`config.mk`:
```
export PLATFORM = asap7
export DESIGN_NAME = bcd_serial_tx
export DESIGN_NICKNAME = d
export VERILOG_FILES = /design/src/rtl/bcd_serial_tx.sv
export SDC_FILE = /design/constraint.sdc
export NUM_CORES = 1
export LEC_CHECK = 0
export BUFFER_PORTS_ARGS = -buffer_cell BUFx2_ASAP7_75t_R
export CORE_ASPECT_RATIO = 1.75
export CORE_MARGIN = 2
export CORE_UTILIZATION = 35
export CORNER = BC
export CTS_BUF_LIST = BUFx16f_ASAP7_75t_R
export CTS_CLUSTER_SIZE = 30
export DETAILED_ROUTE_END_ITERATION = 7
export GPL_TIMING_DRIVEN = 0
export MAX_ROUTING_LAYER = M5
export PLACE_DENSITY_LB_ADDON = 0.3
export SLEW_MARGIN = 5
export SYNTH_ARGS = -nofsm -noshare
export SYNTH_HDL_FRONTEND = slang
export SYNTH_SLANG_ARGS = --single-unit
```
`constraint.sdc`:
```
# times in ps, capacitances in fF
create_clock -name clock -period 400 [get_ports clock]
set_input_delay 0 -clock clock [delete_from_list [all_inputs] [get_ports clock]]
set_output_delay 0 -clock clock [all_outputs]
set_load 2 [all_outputs]
```
`src/rtl/bcd_serial_tx.sv`:
```
// Serial BCD transmitter: digits arrive over a valid/ready handshake, wait in
// a small FIFO, and leave on LINEA one bit per clock, four bits per digit.
// Consecutive digits are sent with no idle gap between them.
module bcd_serial_tx #(
    parameter int DEPTH     = 2,
    parameter bit MSB_FIRST = 1'b1,
    parameter bit CHECK_BCD = 1'b1
) (
    input  logic       clock,
    input  logic       reset,
    input  logic [3:0] DIGIT,
    input  logic       DIGIT_VALID,
    output logic       DIGIT_READY,
    output logic       LINEA,
    output logic       LINEA_VALID,
    output logic       LAST_BIT,
    output logic       BUSY,
    output logic       REJECT,
    output logic [7:0] SENT_COUNT
);

    localparam int             PW        = (DEPTH > 1) ? $clog2(DEPTH) : 1;
    localparam logic [2:0]     DEPTH_C   = 3'(DEPTH);
    localparam logic [PW-1:0]  LAST_SLOT = PW'(DEPTH - 1);

    typedef enum logic [2:0] {IDLE, B0, B1, B2, B3} state_t;

    state_t        state_q, state_d;
    logic [3:0]    shreg_q, shreg_d;
    logic [3:0]    fifo_q [DEPTH];
    logic [3:0]    fifo_d [DEPTH];
    logic [PW-1:0] rd_ptr_q, rd_ptr_d;
    logic [PW-1:0] wr_ptr_q, wr_ptr_d;
    logic [2:0]    count_q, count_d;
    logic          linea_q, linea_d;
    logic          linea_valid_q, linea_valid_d;
    logic          last_bit_q, last_bit_d;
    logic          busy_q, busy_d;
    logic          reject_q, reject_d;
    logic [7:0]    sent_count_q, sent_count_d;

    logic          take;
    logic          is_bcd;
    logic          push;
    logic          pop;
    logic [1:0]    pos;
    logic [1:0]    bit_idx;

    // Ready only reflects FIFO room, never the incoming valid.
    assign DIGIT_READY = (count_q < DEPTH_C);

    // Handshake, FIFO bookkeeping, shifter sequencing and next output values.
    always_comb begin
        take     = DIGIT_VALID & DIGIT_READY;
        is_bcd   = (DIGIT <= 4'd9);
        push     = take & (is_bcd | ~CHECK_BCD);
        reject_d = take & ~is_bcd & CHECK_BCD;

        state_d = state_q;
        pop     = 1'b0;
        case (state_q)
            IDLE: begin
                if (count_q != 3'd0) begin
                    pop     = 1'b1;
                    state_d = B0;
                end
            end
            B0: state_d = B1;
            B1: state_d = B2;
            B2: state_d = B3;
            B3: begin
                if (count_q != 3'd0) begin
                    pop     = 1'b1;
                    state_d = B0;
                end else begin
                    state_d = IDLE;
                end
            end
            default: state_d = IDLE;
        endcase

        fifo_d   = fifo_q;
        wr_ptr_d = wr_ptr_q;
        rd_ptr_d = rd_ptr_q;
        if (push) begin
            fifo_d[wr_ptr_q] = DIGIT;
            wr_ptr_d = (wr_ptr_q == LAST_SLOT) ? '0 : wr_ptr_q + PW'(1);
        end
        if (pop) begin
            rd_ptr_d = (rd_ptr_q == LAST_SLOT) ? '0 : rd_ptr_q + PW'(1);
        end
        count_d = count_q + 3'(push) - 3'(pop);

        shreg_d = pop ? fifo_q[rd_ptr_q] : shreg_q;

        case (state_d)
            B1:      pos = 2'd1;
            B2:      pos = 2'd2;
            B3:      pos = 2'd3;
            default: pos = 2'd0;
        endcase
        bit_idx = MSB_FIRST ? (2'd3 - pos) : pos;

        linea_valid_d = (state_d != IDLE);
        linea_d       = linea_valid_d & shreg_d[bit_idx];
        last_bit_d    = (state_d == B3);
        busy_d        = (state_d != IDLE) | (count_d != 3'd0);
        sent_count_d  = sent_count_q + 8'((state_q == B3) ? 1 : 0);
    end

    // FIFO storage holds its contents across reset; occupancy is what matters.
    always_ff @(posedge clock) begin
        fifo_q <= fifo_d;
    end

    // Shifter state, FIFO pointers and all registered outputs.
    always_ff @(posedge clock) begin
        if (reset) begin
            state_q       <= IDLE;
            shreg_q       <= '0;
            rd_ptr_q      <= '0;
            wr_ptr_q      <= '0;
            count_q       <= '0;
            linea_q       <= 1'b0;
            linea_valid_q <= 1'b0;
            last_bit_q    <= 1'b0;
            busy_q        <= 1'b0;
            reject_q      <= 1'b0;
            sent_count_q  <= '0;
        end else begin
            state_q       <= state_d;
            shreg_q       <= shreg_d;
            rd_ptr_q      <= rd_ptr_d;
            wr_ptr_q      <= wr_ptr_d;
            count_q       <= count_d;
            linea_q       <= linea_d;
            linea_valid_q <= linea_valid_d;
            last_bit_q    <= last_bit_d;
            busy_q        <= busy_d;
            reject_q      <= reject_d;
            sent_count_q  <= sent_count_d;
        end
    end

    assign LINEA       = linea_q;
    assign LINEA_VALID = linea_valid_q;
    assign LAST_BIT    = last_bit_q;
    assign BUSY        = busy_q;
    assign REJECT      = reject_q;
    assign SENT_COUNT  = sent_count_q;

endmodule

```
==> results.md, run 1 <==
* Ports at 21
* Final core occ at a little under half
* MaxCap Viol Count at 0
* P_leak at 17.4 nW
* Routed vias at between 1000 and 1500
* Share of cells above drive strength 1 at 44.2%
* Yosys top cell by area: DFFHQNx1
* TritonCTS clock tree: done
* CTS Buffer Depth at 2
* Width of the die at approximately 9.9 um
* CTS buffer count at 5
* Yosys reg bits at 32
* M4 WL at between 15 and 20 um
* Routed wire length at around 360 um
* First-pass GRT wire length at roughly 600 um
* Total power at between 0.6 and 0.7 mW
* Post-Synthesis Cell Area at about 22 um^2
* Largest net degree at the start of global routing at 12
* Ys async rst share at 0%
* Site row count at 37
* Synth area leaders: DFFHQNx1 (43%), OA21x2 (8.5%), AND3x1 (4.5%)
* Worst-skew pair later-pin latency at about 31 ps
* Antenna Cells at 0
* Startpoint Class: flip-flop
* Sink Count at 32
* I/O Buffers at 19
* Crit. End Element: flip-flop
* Die H at roughly 14 um
* Core box area at 58.3 um^2
* Gate Count Post-Synth at 160
* Drt first-iter violations at 32
* Endpoints failing hold at 0
* Post-route setup TNS at 0 ps
* Area of placed instances at 25.1 um^2
* Worst path required time at about 420 ps
* H-Tree Level Count at 2
* RSZ-0062 raised after global routing: false
* Avg WL per Cell at roughly 1.3 um
* Pwr dens at roughly 23000 nW/um^2
* Ys flop type: DFFHQNx1
* Most numerous cell in the Yosys netlist: DFFHQNx1
* Via-per-instance ratio at about 5
* Starting density of the core at a little under two fifths
* Wire length on M3 at 172 um
* DR DRC count at 0
* Tmin final at about 250 ps
* Non-Filler Instances at between 200 and 300
* Antenna Nets Post-Route at 0
* DP Wirelength at around 270 um
* Slew margin rel. at 83.1%
* Crit path max fanout at 6
* HP Class: input port to flip-flop
* DRT M2 WL at roughly 150 um
* GRT overflow at 0
* Total track usage at under 10%
* Status: finished, final reports clean
* Dpl cells at approximately 250
* Yosys cell types at 29
* Area growth syn-to-layout at 29.3%
* Tcrit/Tclk final at around 63%
* VDD IR max at between 9 and 10 mV
* Clock transition at path regs at around 8 ps
* Nets at about 200
* Synth top area share at about 43%
* WP data arrival at 273 ps
* Vias in the first global route at ~1300
* Fmax at about 4000 MHz
* Clock root buffer master: BUFx16f
* Final Wtd Congestion at 0.548
* Syn nets at between 150 and 200
* Final Skew at roughly 2.2 ps
* Slew Viols, Final at 0
* Post-synthesis sequential area ratio at ~43%
* Initial DRT Pass Iterations at 2
* Syn Area/Cell at 0.135 um^2
* Fin area at approximately 28 um^2
* Worst-Margin Slew at between 50 and 60 ps
* Die ar. at 143 um^2
* Synth cell count leaders: DFFHQNx1 (32), INVx1 (22), OA21x2 (18), AND3x1 (11)
* Final setup fails at 0
* Crit Path Category: flip-flop to flip-flop
* Synth warnings at 1
==> repair_timing <==
item / in CTS / in global routing
hold buffers: 10 / 0
gates resized for setup: 0 / 0
endpoints found under the hold margin: 14 / 0
setup buffers: 0 / 0
==> registers in the layout, indices dropped and copies added, names as in the netlist, 3 cells and up <==
register,cells
count_q,3
shreg_q,4
fifo_q,8
state_q,3
SENT_COUNT,8
==> report_power, final <==
part	switching, mW	total (mW)	leakage (nW)	internal [mW]
logic	0.101	0.219	10.2	0.118
registers	0.0298	0.218	5.11	0.189
clock network	0.0578	0.196	2.04	0.138
total	0.189	0.633	17.4	0.444
==> metal layers <==
| layer | up-vias | share of wire [%] | track usage [%] |
|---|---|---|---|
| M7 | - | 0 | - |
| M6 | 0 | 0 | - |
| M5 | 0 | 2.8 | 1.37 |
| M4 | 12 | 5.4 | 1.47 |
| M3 | 38 | 48 | 6.19 |
| M2 | 712 | 43 | 6.58 |
| M1 | 606 | - | - |
==> final timing paths <==
check / from / endpoint / slack [ps] / depth (start not counted)
worst max-delay path: count_q[1] / BUSY / 147 / 7
worst max register to register: count_q[1] / BUSY / 147 / 7
worst min-delay path: DIGIT[2] / fifo_q[2] / 1 / 3
worst min register to register: fifo_q[7] / fifo_q[7] / 35 / 1
==> per-stage QoR <==
stage          setup slack [ps]  hold slack (ps)
6_report                    147             1.32
5_1_grt                     134             1.29
4_1_cts                     148            0.208
3_5_place_dp                146             17.0
3_3_place_gp                145             16.9
2_1_floorplan               160             3.14
==> critical path, stage by stage, from the launching register on <==
cell and delay (ps):
DFFHQNx1 54, AND3x1 34, AOI211x1 31, OA21x2 25
FAx1 47, NAND2x1 19, OR3x1 15, OA21x2 15
==> cell usage in the layout, fill, tap and decap left out, types with 6 or more instances in the layout <==
master and instances:
NAND2x1 9, BUFx2 33, OA21x2 18, AND2x2 9, AO21x1 7, NOR2x1 8, BUFx16f 6, OA211x2 6
AND3x1 11, INVx1 22, DFFHQNx1 32
==> cell families (layout without fill, tap and decap cells) <==
logic type	Yosys count	after routing	synth area share, %
flip-flops	32	32	43.3
adder cells (fa/ha/maj)	2	2	1.56
AND/OR/NAND/NOR	54	54	24.1
AO/OA/AOI/OAI	41	41	21.6
XOR/XNOR	4	4	2.97
buffers and inverters	27	64	6.49
==> cell type report <==
cell class | count | area (um^2)
plain buffers | 5 | 0.437
clock inverters | 2 | 0.131
flip-flops and latches | 32 | 9.33
repair buffers | 29 | 2.11
inverters | 22 | 0.962
fillers | 316 | 30.4
multi-input cells | 101 | 10.8
well taps | 74 | 2.16
clock buffers | 6 | 1.92
No activity file was read; power rests on OpenSTA's default activity.
==> run 2, diff against run 1 <==
- clock period: 400 -> 220 ps (I/O delays scaled with it)
==> run 2 against run 1 <==
Compared with the run above:
- critical path depth did not move
- routed wire length rose by 7.9%
- register-to-register slack got worse by 140 ps
- die area did not move
- setup slack got worse by 140 ps
- critical path type unchanged
- critical endpoint unchanged
- largest cell class unchanged
==> results.md, run 2 (synthesized netlist as in run 1, its figures left out) <==
* Status: finished, final reports clean
* Endpoints failing hold at 0
* Core box area at around 58 um^2
* Commonest non-fill, non-tap cell in the layout: BUFx2
* Largest net degree at the start of global routing at 11
* HP Class: input port to flip-flop
* Tmin final at 217 ps
* Routed wire length at approximately 380 um
* Crit Path Category: flip-flop to flip-flop
* Clock root buffer master: BUFx16f
* Wire length on M3 at between 150 and 200 um
* Area growth syn-to-layout at 33.5%
* Clock transition at path regs at a little under 8 ps
* Via-per-instance ratio at slightly above 5
* M4 WL at around 21 um
* Antenna Cells at 0
* Final Wtd Congestion at 0.529
* WP data arrival at ~240 ps
* Reg2Reg Depth at 7
* Final Skew at about 1.8 ps
* First-pass GRT wire length at about 640 um
* Final setup fails at 0
* DRT M2 WL at around 160 um
* Initial DRT Pass Iterations at 3
* Pwr dens at roughly 40000 nW/um^2
* Drt first-iter violations at 34
* Crit path max fanout at 4
* GRT overflow at 0
* Tcrit/Tclk final at a little over nine tenths
* Slew margin rel. at a little under nine tenths
* Antenna Nets Post-Route at 0
* MaxCap Viol Count at 0
* Crit. Startpoint: count_q[2]
* Total track usage at under 10%
* Highest metal used: M5
* I/O Buffers at 19
* CTS Buffer Depth at 2
* CTS buffer count at 5
* Pre-CTS WS at -21.2 ps
* Non-Filler Instances at ~280
* Setup crit end: BUSY
* Reg-to-reg startpoint: count_q[2]
* Crit. End Element: flip-flop
* DR DRC count at 0
* Commonest non-fill, non-tap cells in the layout: BUFx2 (33), DFFHQNx1 (28), INVx1 (22)
* Startpoint Class: flip-flop
* Worst-Margin Slew at around 47 ps
* DP Wirelength at between 200 and 300 um
* Layout filler cell count at between 300 and 400
* Fmax at approximately 4600 MHz
* Routed vias at 1423
* Worst reg2reg endpoint: BUSY
* VDD IR max at 17.8 mV
* Sink Count at 32
* Dpl cells at between 200 and 300
* Avg WL per Cell at roughly 1.4 um
* Starting density of the core at about 37%
* R2R Setup Slk at about 2.8 ps
* Worst-skew pair later-pin latency at between 30 and 40 ps
* Final worst slack at around 2.8 ps
* Vias in the first global route at 1423
* Nets at 214
* P_leak at about 18 nW
* Ports at 21
* Die H at approximately 14 um
* TritonCTS clock tree: done
* Share of cells above drive strength 1 at 49.8%
* Site row count at 37
* RSZ-0062 raised after global routing: true
* Width of the die at roughly 9.9 um
* Die ar. at 143 um^2
* Worst path required time at approximately 240 ps
* H-Tree Level Count at 2
* Slew Viols, Final at 0
-- run 2: changes by cell type in the layout (fill, tap and decap cells not counted), sizes merged --
cell  previous run  this run
INV             24        25
BUF             40        49
-- run 2: cell type report --
cell class              count  area [um^2]  share of cell area [%]
multi-input cells         101         11.1                    38.4
flip-flops and latches     32         9.39                    32.6
repair buffers             39         2.99                    10.4
well taps                  74         2.16                    7.49
clock buffers               5         1.60                    5.57
inverters                  22        0.962                    3.34
plain buffers               5        0.437                    1.52
clock inverters             3        0.190                   0.658
-- run 2: worst min-delay path by stage --
stage,startpoint,endpoint,slack (ps),depth (start not counted)
3_3_place_gp,DIGIT[0],fifo_q[4],17,2
3_5_place_dp,DIGIT[0],fifo_q[4],17,2
5_1_grt,DIGIT[1],fifo_q[1],1,3
4_1_cts,DIGIT[3],fifo_q[7],0.1,4
2_1_floorplan,DIGIT[3],fifo_q[7],3,2
6_report,DIGIT[1],fifo_q[1],0.7,3
-- run 2: metrics by stage --
stage / hold slack (ps) / util [%] / TNS [ps] / power [mW] / area [um^2]
global route: 1.35 / 49.4 / -4.52 / 1.21 / 28.8
global placement: 16.8 / 43.3 / -22.3 / 0.804 / 25.3
CTS: 0.135 / 49.4 / 0 / 1.18 / 28.8
floorplan: 3.14 / - / -8.86 / 0.756 / 21.7
finish: 0.730 / 49.4 / 0 / 1.17 / 28.8
detailed placement: 17.0 / 43.3 / -21.2 / 0.806 / 25.3
-- run 2: power breakdown --
part           switching [mW]  total, mW  internal, mW
registers              0.0492      0.395         0.346
logic                   0.204      0.463         0.258
clock network           0.101      0.312         0.211
total                   0.354       1.17         0.816
-- run 2: per-layer routing --
| metal | up-vias | GRT usage [%] |
|---|---|---|
| M1 | 626 | - |
| M2 | 750 | 6.72 |
| M3 | 38 | 7.14 |
| M4 | 9 | 1.41 |
| M5 | 0 | 1.14 |
| M6 | 0 | - |
| M7 | - | - |
-- run 2: repair_timing --
action	in CTS	in global routing
hold buffers	10	0
setup buffers	10	0
endpoints found under the setup margin	1	1
pin swaps	6	2
resized for setup	4	0
hold endpoints to repair	13	0
-- run 2: worst max-delay path, stage by stage, from the launching register on --
cell and delay (ps):
DFFHQNx2 46, AND3x4 24, AOI211x1 24, OA21x2 26, FAx1 42, NAND2x1 15
OR3x1 14, OA21x2 15
